This run uses the IHP SG13G2 PDK with a modified .lib file. The gates' delay, capacitance and power values were changed, so the results differ from those of the original IHP SG13G2. The other PDK files (.lef, .gds, wire RC) are unchanged.

`src/rtl/mem_stage.sv`:
```
// Memory-access pipeline stage: issues data-memory requests, stalls upstream while
// an access is outstanding, aborts on timeout and registers results into MEM/WB.
//
//   state  | meaning
//   -------+------------------------------------------------------------
//   S_IDLE | no access outstanding; an aligned access requests this cycle
//   S_WAIT | request held, waiting for dmem_ack or the timeout count
module mem_stage #(
   parameter int TIMEOUT = 16
) (
   input  logic        clk,
   input  logic        rst,
   input  logic        regwriteM,
   input  logic        memwriteM,
   input  logic [1:0]  resultsrcM,
   input  logic [31:0] aluresultM,
   input  logic [31:0] writedataM,
   input  logic [31:0] pcplus4M,
   input  logic [4:0]  rdM,
   output logic        dmem_req,
   output logic        dmem_we,
   output logic [31:0] dmem_addr,
   output logic [31:0] dmem_wdata,
   input  logic [31:0] dmem_rdata,
   input  logic        dmem_ack,
   output logic        stallM,
   output logic        errM,
   output logic        regwriteW,
   output logic [1:0]  resultsrcW,
   output logic [31:0] aluresultW,
   output logic [31:0] readdataW,
   output logic [31:0] pcplus4W,
   output logic [4:0]  rdW
);

   typedef enum logic {S_IDLE, S_WAIT} state_t;

   localparam logic [7:0] TC = 8'(TIMEOUT - 1);

   state_t     state, state_nx;
   logic [7:0] cnt, cnt_nx;
   logic       access, misaligned, req_ok;
   logic       ack_ok, abort, fail;

   assign access     = memwriteM | (resultsrcM == 2'b01);
   assign misaligned = access & (aluresultM[1:0] != 2'b00);
   assign req_ok     = access & ~misaligned;
   assign fail       = misaligned | abort;

   assign dmem_we    = memwriteM;
   assign dmem_addr  = aluresultM;
   assign dmem_wdata = writedataM;

   always_ff @(posedge clk or negedge rst) begin
      if (!rst) begin
         state <= S_IDLE;
         cnt   <= 8'd0;
      end else begin
         state <= state_nx;
         cnt   <= cnt_nx;
      end
   end

   always_comb begin
      state_nx = state;
      cnt_nx   = cnt;
      case (state)
         S_IDLE: begin
            if (req_ok && !dmem_ack) begin
               state_nx = S_WAIT;
               cnt_nx   = 8'd1;
            end else begin
               cnt_nx   = 8'd0;
            end
         end
         S_WAIT: begin
            if (dmem_ack || abort) begin
               state_nx = S_IDLE;
               cnt_nx   = 8'd0;
            end else begin
               cnt_nx   = cnt + 8'd1;
            end
         end
         default: begin
            state_nx = S_IDLE;
            cnt_nx   = 8'd0;
         end
      endcase
   end

   // Request and stall are forced low while reset is held, whatever the inputs.
   always_comb begin
      dmem_req = 1'b0;
      abort    = 1'b0;
      case (state)
         S_IDLE:  dmem_req = req_ok;
         S_WAIT: begin
            dmem_req = 1'b1;
            abort    = (cnt == TC) & ~dmem_ack;
         end
         default: dmem_req = 1'b0;
      endcase
      if (!rst) begin
         dmem_req = 1'b0;
         abort    = 1'b0;
      end
      ack_ok = dmem_req & dmem_ack;
      stallM = rst & req_ok & ~ack_ok & ~abort;
   end

   always_ff @(posedge clk or negedge rst) begin
      if (!rst) begin
         errM       <= 1'b0;
         regwriteW  <= 1'b0;
         resultsrcW <= 2'b00;
         aluresultW <= 32'd0;
         readdataW  <= 32'd0;
         pcplus4W   <= 32'd0;
         rdW        <= 5'd0;
      end else begin
         errM <= ~stallM & fail;
         if (stallM) begin
            regwriteW <= 1'b0;
         end else begin
            regwriteW  <= regwriteM & ~fail;
            resultsrcW <= resultsrcM;
            aluresultW <= aluresultM;
            pcplus4W   <= pcplus4M;
            rdW        <= rdM;
         end
         if (ack_ok && !memwriteM)
            readdataW <= dmem_rdata;
      end
   end

endmodule

```
`config.mk`:
```
export PLATFORM = ihp-sg13g2
export DESIGN_NAME = mem_stage
export DESIGN_NICKNAME = d
export VERILOG_FILES = /design/src/rtl/mem_stage.sv
export SDC_FILE = /design/constraint.sdc
export NUM_CORES = 1
export LEC_CHECK = 0
export ABC_AREA = 1
export BUFFER_PORTS_ARGS = -buffer_cell sg13g2_buf_1
export CORE_ASPECT_RATIO = 1.1
export CORE_MARGIN = 20
export CORE_UTILIZATION = 39
export DETAILED_ROUTE_END_ITERATION = 10
export LIB_FILES = /design/modified/sg13g2_stdcell_typ_1p20V_25C.lib
export PLACE_DENSITY = 0.78
export SYNTH_ARGS = -nofsm -noshare
export SYNTH_HDL_FRONTEND = slang
export SYNTH_SLANG_ARGS = --single-unit
```
`constraint.sdc`:
```
create_clock -name clk -period 1 [get_ports clk]
set_clock_uncertainty 0.15 [all_clocks]
set_input_delay 0.2 -clock clk [delete_from_list [all_inputs] [get_ports clk]]
set_output_delay 0.2 -clock clk [all_outputs]
set_load 0.03 [all_outputs]
```
`ihp-sg13g2_excerpts/config.mk`:
```
# Excerpt of ihp-sg13g2/config.mk
# The design's config.mk overrides what is set with ?=.
export DONT_USE_CELLS += \
sg13g2_lgcp_1 \
sg13g2_sighold \
sg13g2_slgcp_1 \
sg13g2_dfrbp_2
export IO_PLACER_V ?= Metal2
export IO_PLACER_H ?= Metal3
export CORE_MARGIN ?= 17.5
export PLACE_DENSITY ?= 0.65
export MIN_ROUTING_LAYER    ?= Metal2
export MAX_ROUTING_LAYER    ?= Metal5
```
`ihp-sg13g2_excerpts/tech.lef`:
```
# Excerpt of ihp-sg13g2/lef/sg13g2_tech.lef
LAYER Metal2
  TYPE ROUTING ;
  DIRECTION VERTICAL ;
  PITCH 0.48 ;
  WIDTH 0.20 ;
END Metal2
LAYER Metal3
  TYPE ROUTING ;
  DIRECTION HORIZONTAL ;
  PITCH 0.42 ;
  WIDTH 0.20 ;
END Metal3
LAYER Metal4
  TYPE ROUTING ;
  DIRECTION VERTICAL ;
  PITCH 0.48 ;
  WIDTH 0.20 ;
END Metal4
LAYER Metal5
  TYPE ROUTING ;
  DIRECTION HORIZONTAL ;
  PITCH 0.42 ;
  WIDTH 0.20 ;
END Metal5
# Excerpt of ihp-sg13g2/lef/sg13g2_stdcell.lef
SITE CoreSite
  CLASS CORE ;
  SIZE 0.48 BY 3.78 ;
END CoreSite
```
`ihp-sg13g2_excerpts/setRC.tcl`:
```
# Excerpt of ihp-sg13g2/setRC.tcl
# Resistance in kohm and capacitance in pF, per um of wire. Final timing uses extracted values instead.
set_layer_rc -layer Metal2 -resistance 2.53519E-03 -capacitance 1.69121E-04
set_layer_rc -layer Metal3 -resistance 1.54329E-03 -capacitance 1.82832E-04
set_layer_rc -layer Metal4 -resistance 6.31424E-04 -capacitance 1.66454E-04
set_layer_rc -layer Metal5 -resistance 6.84051E-04 -capacitance 8.57431E-05
set_wire_rc -signal -resistance 2.07259E-03 -capacitance 1.73072E-04
set_wire_rc -clock -resistance 2.48603E-03 -capacitance 1.44812E-04
```
`ihp-sg13g2_excerpts/modified/cells.lib`:
```
/* modified .lib (not the original values) */
/* Excerpt of the modified library that the flow read. Cells: for some kinds of gate, the type with
   the most total area after synthesis (run 1). It also covers part of the worst setup path after
   synthesis (run 1). Delay tables are given for some arcs of that path, cut to the rows and columns
   near its slews and loads. Further tables are examples, with their first few index points only.
   Other cells, attributes and tables are omitted. */
/* /design/modified/sg13g2_stdcell_typ_1p20V_25C.lib (modified) */
library (sg13g2_stdcell_typ_1p20V_25C) {
  delay_model : table_lookup;
  capacitive_load_unit (1,pf);
  leakage_power_unit : "1pW";
  time_unit : "1ns";
  voltage_unit : "1V";
  nom_voltage : 1.2;
  power_lut_template (POWER_7x7ds1) {
    variable_1 : input_transition_time;
    variable_2 : total_output_net_capacitance;
  }
  lu_table_template (TIMING_DELAY_7x7ds1) {
    variable_1 : input_net_transition;
    variable_2 : total_output_net_capacitance;
  }
  power_lut_template (passive_POWER_7x1ds1) {
    variable_1 : input_transition_time;
  }
  cell (sg13g2_a21oi_2) {
    area : 14.5152;
    cell_leakage_power : 283.893;
    pin (Y) {
      direction : "output";
      function : "!((A1*A2)+B1)";
      max_capacitance : 0.6;
      timing () {
        related_pin : "A1";
        timing_sense : negative_unate;
        timing_type : combinational;
        cell_rise (TIMING_DELAY_7x7ds1) {
          index_1 ("0.0186, 0.0966");
          index_2 ("0.001, 0.0468");
          values ( \
            "0.0465312, 0.194587", \
            "0.0733547, 0.229873" \
          );
        }
      }
    }
    pin (A1) {
      direction : "input";
      capacitance : 0.00505734;
      rise_capacitance : 0.00500956;
      fall_capacitance : 0.00510513;
    }
    pin (A2) {
      direction : "input";
      capacitance : 0.00528984;
      rise_capacitance : 0.00536908;
      fall_capacitance : 0.0052106;
    }
    pin (B1) {
      direction : "input";
      capacitance : 0.0049069;
      rise_capacitance : 0.00503004;
      fall_capacitance : 0.00478375;
    }
  }
  cell (sg13g2_buf_1) {
    area : 7.2576;
    cell_leakage_power : 182.023;
    pin (X) {
      direction : "output";
      function : "A";
      max_capacitance : 0.3;
      internal_power () {
        related_pin : "A";
        rise_power (POWER_7x7ds1) {
          index_1 ("0.0186, 0.0966, 0.174");
          index_2 ("0.001, 0.0234");
          values ( \
            "0.00611443, 0.00655313", \
            "0.00582406, 0.00618365", \
            "0.00586471, 0.0061285" \
          );
        }
      }
    }
    pin (A) {
      direction : "input";
      capacitance : 0.00248973;
      rise_capacitance : 0.002522;
      fall_capacitance : 0.00245746;
    }
  }
  cell (sg13g2_buf_4) {
    area : 14.5152;
    pin (X) {
      direction : "output";
      function : "A";
      max_capacitance : 1.2;
      timing () {
        related_pin : "A";
        timing_sense : positive_unate;
        timing_type : combinational;
        cell_fall (TIMING_DELAY_7x7ds1) {
          index_1 ("0.0186, 0.0966");
          index_2 ("0.001, 0.0936, 0.156");
          values ( \
            "0.0537024, 0.108916, 0.139371", \
            "0.0858668, 0.141947, 0.172537" \
          );
        }
      }
    }
    pin (A) {
      direction : "input";
      capacitance : 0.00407237;
      rise_capacitance : 0.00424512;
      fall_capacitance : 0.00389962;
    }
  }
  cell (sg13g2_dfrbpq_1) {
    area : 48.9888;
    cell_leakage_power : 551.357;
    pin (Q) {
      direction : "output";
      function : "IQ";
      max_capacitance : 0.3;
      timing () {
        related_pin : "CLK";
        timing_sense : non_unate;
        timing_type : rising_edge;
        cell_rise (TIMING_DELAY_7x7ds1) {
          index_1 ("0.0186, 0.0966, 0.174");
          index_2 ("0.001, 0.0234, 0.039");
          values ( \
            "0.0984766, 0.13958, 0.166869", \
            "0.122146, 0.163612, 0.190974", \
            "0.138318, 0.179707, 0.207063" \
          );
        }
      }
    }
    pin (CLK) {
      direction : "input";
      capacitance : 0.00285277;
      rise_capacitance : 0.00305843;
      fall_capacitance : 0.00261283;
      internal_power () {
        rise_power (passive_POWER_7x1ds1) {
          index_1 ("0.0186, 0.0966");
          values ( \
            "0.0127038, 0.0122596" \
          );
        }
      }
    }
    pin (D) {
      direction : "input";
      capacitance : 0.00146221;
      rise_capacitance : 0.00145182;
      fall_capacitance : 0.00147261;
    }
    pin (RESET_B) {
      direction : "input";
      capacitance : 0.00523926;
      rise_capacitance : 0.00524949;
      fall_capacitance : 0.00523073;
    }
    ff (IQ,IQN) {
      clear : "RESET_B'";
      clocked_on : "CLK";
      next_state : "D";
    }
  }
  cell (sg13g2_inv_1) {
    area : 5.4432;
    cell_leakage_power : 85.0543;
    pin (Y) {
      direction : "output";
      function : "!(A)";
      max_capacitance : 0.3;
      timing () {
        related_pin : "A";
        timing_sense : negative_unate;
        timing_type : combinational;
        cell_fall (TIMING_DELAY_7x7ds1) {
          index_1 ("0.0186, 0.0966");
          index_2 ("0.001, 0.0234");
          values ( \
            "0.0131233, 0.0476178", \
            "0.0261916, 0.077781" \
          );
        }
      }
    }
    pin (A) {
      direction : "input";
      capacitance : 0.00335492;
      rise_capacitance : 0.00341546;
      fall_capacitance : 0.00329438;
    }
  }
  cell (sg13g2_nand2_1) {
    area : 7.2576;
    cell_leakage_power : 95.0574;
    pin (Y) {
      direction : "output";
      function : "!(A*B)";
      max_capacitance : 0.3;
      timing () {
        related_pin : "A";
        timing_sense : negative_unate;
        timing_type : combinational;
        cell_fall (TIMING_DELAY_7x7ds1) {
          index_1 ("0.0186, 0.0966");
          index_2 ("0.001, 0.0234");
          values ( \
            "0.0271344, 0.111728", \
            "0.0476381, 0.149039" \
          );
        }
      }
    }
    pin (A) {
      direction : "input";
      capacitance : 0.00354969;
      rise_capacitance : 0.003601;
      fall_capacitance : 0.00349839;
    }
    pin (B) {
      direction : "input";
      capacitance : 0.00366309;
      rise_capacitance : 0.00380812;
      fall_capacitance : 0.00351805;
    }
  }
  cell (sg13g2_nor2_1) {
    area : 7.2576;
    cell_leakage_power : 120.239;
    pin (Y) {
      direction : "output";
      function : "!(A+B)";
      max_capacitance : 0.3;
      timing () {
        related_pin : "A";
        timing_sense : negative_unate;
        timing_type : combinational;
        cell_rise (TIMING_DELAY_7x7ds1) {
          index_1 ("0.0186, 0.0966");
          index_2 ("0.001, 0.0234");
          values ( \
            "0.0272661, 0.112396", \
            "0.0426469, 0.132626" \
          );
        }
      }
      internal_power () {
        related_pin : "B";
        rise_power (POWER_7x7ds1) {
          index_1 ("0.0186, 0.0966");
          index_2 ("0.001, 0.0234, 0.039");
          values ( \
            "0.00169615, 0.0020134, 0.00201531", \
            "0.00163281, 0.00182107, 0.00184804" \
          );
        }
      }
    }
    pin (A) {
      direction : "input";
      capacitance : 0.0035576;
      rise_capacitance : 0.00352425;
      fall_capacitance : 0.00359094;
    }
    pin (B) {
      direction : "input";
      capacitance : 0.0034153;
      rise_capacitance : 0.00350154;
      fall_capacitance : 0.00332905;
    }
  }
  cell (sg13g2_nor2_2) {
    area : 10.8864;
    pin (Y) {
      direction : "output";
      function : "!(A+B)";
      max_capacitance : 0.3;
      timing () {
        related_pin : "B";
        timing_sense : negative_unate;
        timing_type : combinational;
        cell_rise (TIMING_DELAY_7x7ds1) {
          index_1 ("0.0186, 0.0966, 0.174");
          index_2 ("0.001, 0.0234");
          values ( \
            "0.0201896, 0.0645562", \
            "0.0335302, 0.0866073", \
            "0.0403949, 0.105048" \
          );
        }
      }
    }
    pin (A) {
      direction : "input";
      capacitance : 0.00678988;
      rise_capacitance : 0.00673639;
      fall_capacitance : 0.00684338;
    }
    pin (B) {
      direction : "input";
      capacitance : 0.00655705;
      rise_capacitance : 0.00672881;
      fall_capacitance : 0.00638529;
    }
  }
  cell (sg13g2_nor3_2) {
    area : 16.3296;
    pin (Y) {
      direction : "output";
      function : "!(A+B+C)";
      max_capacitance : 0.6;
      timing () {
        related_pin : "B";
        timing_sense : negative_unate;
        timing_type : combinational;
        cell_rise (TIMING_DELAY_7x7ds1) {
          index_1 ("0.0186, 0.0966, 0.174");
          index_2 ("0.001, 0.0468");
          values ( \
            "0.0420534, 0.175107", \
            "0.0580083, 0.194017", \
            "0.0674732, 0.211039" \
          );
        }
      }
    }
    pin (A) {
      direction : "input";
      capacitance : 0.00673884;
      rise_capacitance : 0.00666187;
      fall_capacitance : 0.0068158;
    }
    pin (B) {
      direction : "input";
      capacitance : 0.00672961;
      rise_capacitance : 0.00672768;
      fall_capacitance : 0.00673152;
    }
    pin (C) {
      direction : "input";
      capacitance : 0.00651906;
      rise_capacitance : 0.00671949;
      fall_capacitance : 0.00631863;
    }
  }
}
```
# results with the modified .lib
## Use of the excerpt's cells after synthesis (run 1)

Instances and area:

| cell | count | area (µm²) |
|---|---|---|
| dfrbpq_1 | 114 | 5584.7 |
| nor2_1 | 153 | 1110.4 |
| nor2_2 | 71 | 772.9 |
| buf_1 | 81 | 587.9 |
| inv_1 | 15 | 81.6 |
| nor3_2 | 4 | 65.3 |
| nand2_1 | 3 | 21.8 |
| a21oi_2 | 1 | 14.5 |
| buf_4 | 1 | 14.5 |
| types not in the excerpt (11) | 143 | 1667.4 |
| total | 586 | 9921.1 |

## Slew, load and delay along the worst setup path after synthesis (run 1)

OpenSTA, ideal clock, no wires.

- Kind: input to output
- Arrival at the input port: 0.2000 ns

Arcs:

| cell | arc | edge in and out | input slew (ns) | load (pF) | cell delay (ns) | output arrival (ns) |
|---|---|---|---|---|---|---|
| nor2_1 | A to Y | fall to rise | 0.0000 | 0.0069 | 0.0459 | 0.2459 |
| inv_1 | A to Y | rise to fall | 0.0476 | 0.0103 | 0.0350 | 0.2808 |
| nor3_2 | B to Y | fall to rise | 0.0281 | 0.0070 | 0.0615 | 0.3424 |
| nand2_1 | A to Y | rise to fall | 0.0560 | 0.0039 | 0.0490 | 0.3913 |
| buf_4 | A to X | fall to fall | 0.0373 | 0.0306 | 0.0791 | 0.4704 |
| nor2_2 | B to Y | fall to rise | 0.0330 | 0.0191 | 0.0598 | 0.5302 |
| buf_16 | A to X | rise to rise | 0.0630 | 0.1405 | 0.0906 | 0.6208 |
| buf_16 | A to X | rise to rise | 0.0429 | 0.0906 | 0.0736 | 0.6943 |

- Data arrival time: 0.6943 ns
- Data required time: 0.6500 ns
- Path slack: -0.0443 ns

# results with the modified .lib
==> metrics.yaml, run 1 <==
routing:
  first_pass_iters: 4
  vias: 5558
  antenna_left: 0
  wl_metal4_mm: 1.182
  viasPerCell: 5.401
  wl_metal3_mm: 13.09
  top_layer: "Metal4"
  drt_wl_total_mm: 29.04
  wire_per_inst_um: 28.22
  drt_iter0_markers: 270
  drt-metal2-wl_mm: 14.77
  remaining_drc_errors: 0
critical_path:
  r2r_end: "aluresultW[21]"
  worstSetupPathType: "flop to output pin"
  cp_max_fo: 3
  worstRegToRegCells: 10
  cp_slowest_cell: "dfrbpq_2"
  ff2ff_setup_slack_ps: 0
  cp-end-kind: "output pin"
  worstPathBufferInverterCount: 1
  cp_top_family: "simple AND/OR/NAND/NOR gates"
  startpoint_type: "flop"
  max_stage_delay_ps: 120
  crit_arrival_ps: 770
  worstPathRequired_ps: 650
  cp_cell_sequence: "nand2_2 -> nor3_2 -> nor2b_2 -> nor2_2 -> buf_8"
  r2r_start: "cnt[0]"
layout:
  drive_gt1_share_pct: 20.41
  final_nets: 1157
  seqCellArea_mm2: 0.005590
  fillers: 1140
  final_cell_mix: "buf_1, nor2_1, dfrbpq_1"
  multi_input_area_mm2: 0.003188
  layout-area-overhead-vs-synth_pct: 55.56
  n_antenna_cell: 0
  final_common_cell: "buf_1"
  stdcell_count: 1029
  final_core_util_pct: 62.60
  design_area_mm2: 0.01543
worst_hold_path:
  worstHoldStart: "readdataW[28]"
  hp-class: "flop to flop"
  whs_endpoint: "readdataW[28]"
  worstHoldPathCells: 2
power:
  p_seq_share_pct: 46.0
  clockPowerShare_pct: 41.9
  switching_share_pct: 20.28
  p_sw_mw: 3.539
  p_int_mw: 13.91
  finalPower_mw: 17.45
  comb_power_share_pct: 12.2
  p_per_area_mw_per_mm2: 1131
  ir_drop_v: 0.01810
  p_leak_nw: 1125
place:
  dpl_cell_area_mm2: 0.01186
  dp_slack_ps: -338.3
  numPortBuffers: 247
  placed_cells: 846
  place_congestion: 0.6184
  dp_hpwl_mm: 19.84
sta:
  fmax_mhz: 895.7
  rsz0062_at_grt: "yes"
  setup_viol: 5
  max_slew.worst_pin.slew_ps: 221.6
  worst_slew_margin_rel_pct: 91.16
  setup_ws_ps: -116.5
  hold_viol: 0
  post-route-period-util_pct: 111.6
  drv_fanout: 1
  drv_slew: 0
  min_period_ps: 1116
synth:
  ys_top_cells_by_area: "dfrbpq_1, nor2_1, nor2_2, nor3_1, buf_1"
  syn_nets: 726
  ys_seq_area_share_pct: 56.29
  synth_cell_types: 20
  synth.avg_cell_area_um2: 16.93
  yosys.area.top_type: "dfrbpq_1"
  ys_ff_latch: 114
  synth_cells: 586
  synth_area_mm2: 0.009921
  synth_warnings: 1
  yosys.area.top_type_share_pct: 56.29
clocking:
  root_buffer: "buf_8"
  path_clk_slew_ps: 20
  clock_latency_ps: 310
  cts_tree: "built"
  cts_buffers: 49
  cts_max_path_buffers: 3
  cts.htree.levels: 5
  clock_sinks: 114
global_route:
  grt_pass1_wl_mm: 42.88
  first_global_vias: 5822
  antenna_found_initial: 0
  track_usage_pct: 9.615
  grt_max_degree: 17
  overflow: 0
floorplan:
  die_y_um: 207.3
  die_area_mm2: 0.03981
  coreArea_mm2: 0.02465
  row_count: 43
  top_level_ports: 312
  taps: 0
  die_w_um: 192.1
  start_util_pct: 40.24
job:
  drv_cap: 0
outcome:
  status: "complete, but fails checks"
  violations: "fanout limit, setup timing"
-- flip-flops by register name, indices dropped and copies added (netlist names) --
name / count
resultsrcW: 2
regwriteW: 1
pcplus4W: 32
readdataW: 32
errM: 1
state: 1
rdW: 5
aluresultW: 32
cnt: 8
-- worst register-to-register path, stage delays in order (launching register included) --
cell and delay (ps):
dfrbpq_2 120, nand2_2 60, nor3_2 80, nor2b_2 90, nor2_2 30, buf_1 100
buf_8 90, buf_8 80, buf_8 80, nor2_2 30, nor2_1 20
-- cell usage after synthesis --
library cell	count
buf_4	1
inv_2	1
nor2_2	71
nor4_1	33
buf_8	1
buf_16	8
nor2b_2	1
nor2b_1	2
dfrbpq_1	114
nor3_1	81
a21oi_2	1
buf_1	81
nand2b_1	2
buf_2	11
nand3_1	1
nor3_2	4
nand2_2	2
inv_1	15
nor2_1	153
nand2_1	3
-- worst max path at each step --
stage / from / end / slack (ps) / cells after the start
floorplan: resultsrcM[1] / stallM / -40 / 8
global placement: resultsrcM[1] / readdataW[28] / -170 / 10
detailed placement: resultsrcM[1] / pcplus4W[25] / -340 / 11
CTS: state / stallM / -150 / 6
global route: cnt[1] / stallM / -180 / 5
finish: cnt[0] / stallM / -120 / 5
-- layout make-up --
class	instances	area share, %
sequential	114	36.22
timing repair buffer	482	31.88
multi-input combinational	354	20.66
clock buffer	63	10.57
inverter	16	0.6701
-- cell families after synthesis --
kind of cell | Yosys count | synth area share, %
buffers and inverters | 118 | 11.87
AOI/OAI and AO/OA | 1 | 0.1463
DFF | 114 | 56.29
and+or+nand+nor | 353 | 31.69
-- power by group through the flow --
stage               registers [mW]  clock network, mW  logic (mW)
floorplan                     8.55                  0       0.576
global placement              8.01                  0        1.76
detailed placement            8.03                  0        1.79
CTS                           8.00               7.38        2.06
global route                  8.05               7.64        2.26
finish                        8.02               7.31        2.12
-- metal layers --
metal / up-vias / global-route usage, %
Metal1: 2811 / -
Metal3: 218 / 15.18
Metal2: 2529 / 23.99
Metal5: - / 0
Metal4: 0 / 0.3291
-- through the flow --
step	setup TNS, ps	hold slack (ps)
floorplan	-42.86	28.67
global placement	-19250	34.37
detailed placement	-24280	35.58
CTS	-272.1	12.44
global route	-3022	46.88
finish	-133.8	39.86
-- repair_timing --
| action | CTS | global route |
|---|---|---|
| hold endpoints to repair | 104 | 0 |
| pin swaps | 5 | 5 |
| endpoints found under the setup margin | 23 | 69 |
| hold buffers | 104 | 0 |
| resized for setup | 16 | 16 |
| setup buffers | 5 | 15 |
| cloned | 0 | 0 |
Note: power is estimated with default switching activity, not from simulation.
==> run 2, diff against run 1 <==
--- a/config.mk
+++ b/config.mk
@@ -13,6 +13,7 @@
 export DETAILED_ROUTE_END_ITERATION = 10
 export LIB_FILES = /design/modified/sg13g2_stdcell_typ_1p20V_25C.lib
 export PLACE_DENSITY = 0.78
+export SETUP_SLACK_MARGIN = 0.4
 export SYNTH_ARGS = -nofsm -noshare
 export SYNTH_HDL_FRONTEND = slang
 export SYNTH_SLANG_ARGS = --single-unit
# results with the modified .lib
==> run 2 against run 1 <==
Against the previous run:
- the flow finishes with violations (hold timing, fanout limit, setup timing)
- worst hold slack lost 160 ps
- largest power group unchanged
- via count rose by 29%
- non-clock buffer count grew 102
- register-to-register slack got worse by 290 ps
- setup slack got worse by 180 ps
- combinational power grew 87%
- clock power is 3.7% higher
==> metrics.yaml, run 2 (synthesis gave the netlist of run 1 again) <==
routing:
  vias: 7158  # +29%
  wire_per_inst_um: 41.13  # +46%
  remaining_drc_errors: 0  # unchanged
  viasPerCell: 6.329  # +17%
  drt_iter0_markers: 770  # +190%
  first_pass_iters: 5  # +1
  drt_wl_total_mm: 46.51  # +60%
  antenna_left: 0  # unchanged
clocking:
  path_clk_slew_ps: 20  # about the same
  hold_buffers: 72  # -31%
  clock_sinks: 114  # unchanged
  cts.htree.levels: 5  # unchanged
  cts_buffers: 49  # unchanged
  cts_max_path_buffers: 3  # unchanged
  root_buffer: "buf_8"
  clock_latency_ps: 320  # about the same
  cts_tree: "built"
job:
  drv_cap: 0  # unchanged
layout:
  final_nets: 1259  # +8.8%
  stdcell_count: 1131  # +9.9%
  final_common_cell: "buf_1"
  drive_gt1_share_pct: 50.57  # +30 points
  layout-area-overhead-vs-synth_pct: 107.0
  final_core_util_pct: 83.29  # +21 points
  final_cell_mix: "buf_1, buf_8, nor2_1, nor2_2, dfrbpq_2"
  reg.largest.list: "aluresultW (32), pcplus4W (32), readdataW (32)"
  n_antenna_cell: 0  # unchanged
  design_area_mm2: 0.02054  # +33%
floorplan:
  top_level_ports: 312  # unchanged
  taps: 0  # unchanged
  die_w_um: 192.1  # unchanged
  start_util_pct: 40.24  # unchanged
  die_y_um: 207.3  # unchanged
  coreArea_mm2: 0.02465  # unchanged
  die_area_mm2: 0.03981  # unchanged
  row_count: 43  # unchanged
power:
  p_seq_share_pct: 42.0  # -4.0 points
  ir_drop_v: 0.01099  # -39%
  clockPowerShare_pct: 38.1  # -3.8 points
  finalPower_mw: 19.90  # +14%
  p_sw_mw: 4.356  # +23%
  comb_power_share_pct: 19.9  # +7.7 points
  p_leak_nw: 921.4  # -18%
  p_per_area_mw_per_mm2: 969.1  # -14%
  switching_share_pct: 21.89  # +1.6 points
  p_int_mw: 15.54  # +12%
sta:
  setup_ws_ps: -294.7  # -178.2 ps
  post-route-period-util_pct: 129.5  # +18 points
  tns_ps: -12540  # -12410 ps
  rsz0062_at_grt: "yes"
  drv_slew: 0  # unchanged
  setup_viol: 115  # +110
  fmax_mhz: 772.4  # -14%
  min_period_ps: 1295  # +178.2 ps
  worst_slew_margin_rel_pct: 90.11  # -1.1 points
  hold_viol: 30  # +30
  holdWs_ps: -121.8  # -161.6 ps
  drv_fanout: 1  # unchanged
  max_slew.worst_pin.slew_ps: 248.0  # +26.45 ps
critical_path:
  worstSetupStartpoint: "state"
  startpoint_type: "flop"
  cp-endpoint: "cnt[6]"
  crit_arrival_ps: 1380  # +610 ps
  cp_slowest_cell: "dfrbpq_2"
  cp-end-kind: "flop"
  ff2ff_setup_slack_ps: -290  # -290 ps
  r2r_end: "cnt[6]"
  worstSetupPathType: "flop to flop"
  worstRegToRegCells: 15  # +5
  cp_common_cell: "buf_1"
  max_stage_delay_ps: 120  # about the same
  cp_cell_sequence: "nand2_2 -> buf_1 -> buf_1 -> buf_1 -> buf_1 -> buf_1 -> buf_1 -> buf_2 -> buf_1 -> buf_1 -> buf_1 -> buf_2 -> nor2_2 -> inv_4 -> nor3_2"
  cp_max_fo: 5  # +2
  r2r_start: "state"
  worstPathRequired_ps: 1080  # +430 ps
global_route:
  grtUsagemetal2_pct: 29.27  # +5.3 points
  use_metal3_pct: 15.92  # +0.73 points
  grt_max_degree: 17  # unchanged
  use_metal4_pct: 1.691  # +1.4 points
  antenna_found_initial: 0  # unchanged
  first_global_vias: 6254  # +7.4%
  track_usage_pct: 11.27  # +1.7 points
  grt.busiest_layer: "Metal2"
  overflow: 0  # unchanged
  grt_pass1_wl_mm: 49.36  # +15%
place:
  numPortBuffers: 247  # unchanged
  placed_cells: 852  # +0.71%
  dp_hpwl_mm: 19.80  # -0.16%
  dp_slack_ps: -218.0  # +120.3 ps
  dpl_cell_area_mm2: 0.01207  # +1.8%
  place_congestion: 0.6135  # -0.79%
worst_hold_path:
  hp-class: "input pin to flop"
outcome:
  violations: "hold timing, fanout limit, setup timing"
  status: "complete, but fails checks"
run 2: power groups by stage:
stage | combinational [mW] | sequential (mW) | clock, mW
floorplan | 1.08 | 8.59 | 0
global placement | 1.82 | 8.06 | 0
detailed placement | 1.85 | 8.07 | 0
CTS | 3.29 | 8.31 | 7.35
global route | 4.10 | 8.40 | 7.81
finish | 3.96 | 8.37 | 7.58
run 2: worst min-delay path by stage:
stage                   startpoint             to  slack [ps]  cells past startpoint
finish              dmem_rdata[10]  readdataW[10]        -120                      3
global route        dmem_rdata[10]  readdataW[10]        -170                      3
CTS                 dmem_rdata[23]  readdataW[23]        -130                      3
detailed placement   readdataW[17]  readdataW[17]          30                      2
global placement     readdataW[18]  readdataW[18]          30                      2
floorplan                   cnt[2]         cnt[2]          30                      2
run 2: repair_timing:
item | CTS | global route
setup buffers | 85 | 59
setup endpoints to repair | 351 | 356
gates resized for setup | 460 | 247
hold endpoints to repair | 104 | 32
pin swaps | 9 | 63
run 2: cell type report:
class | instances | area [um^2]
Timing Repair Buffer | 584 | 9333
Sequential cell | 114 | 5777
Fill cell | 622 | 4119
Multi-Input combinational cell | 354 | 3674
Clock buffer | 63 | 1631
Inverter | 16 | 119.8
run 2: metal layers:
metal	vias to the layer above	routed length, um
Metal1	3017	-
Metal2	3493	22940
Metal3	638	18150
Metal4	10	5373
Metal5	-	50
run 2: worst max-delay path, delay by kind of cell, from the launching register on:
| kind | cells | cell delay (ps) |
|---|---|---|
| buffers and inverters | 12 | 730 |
| DFF | 1 | 120 |
| and+or+nand+nor | 3 | 200 |
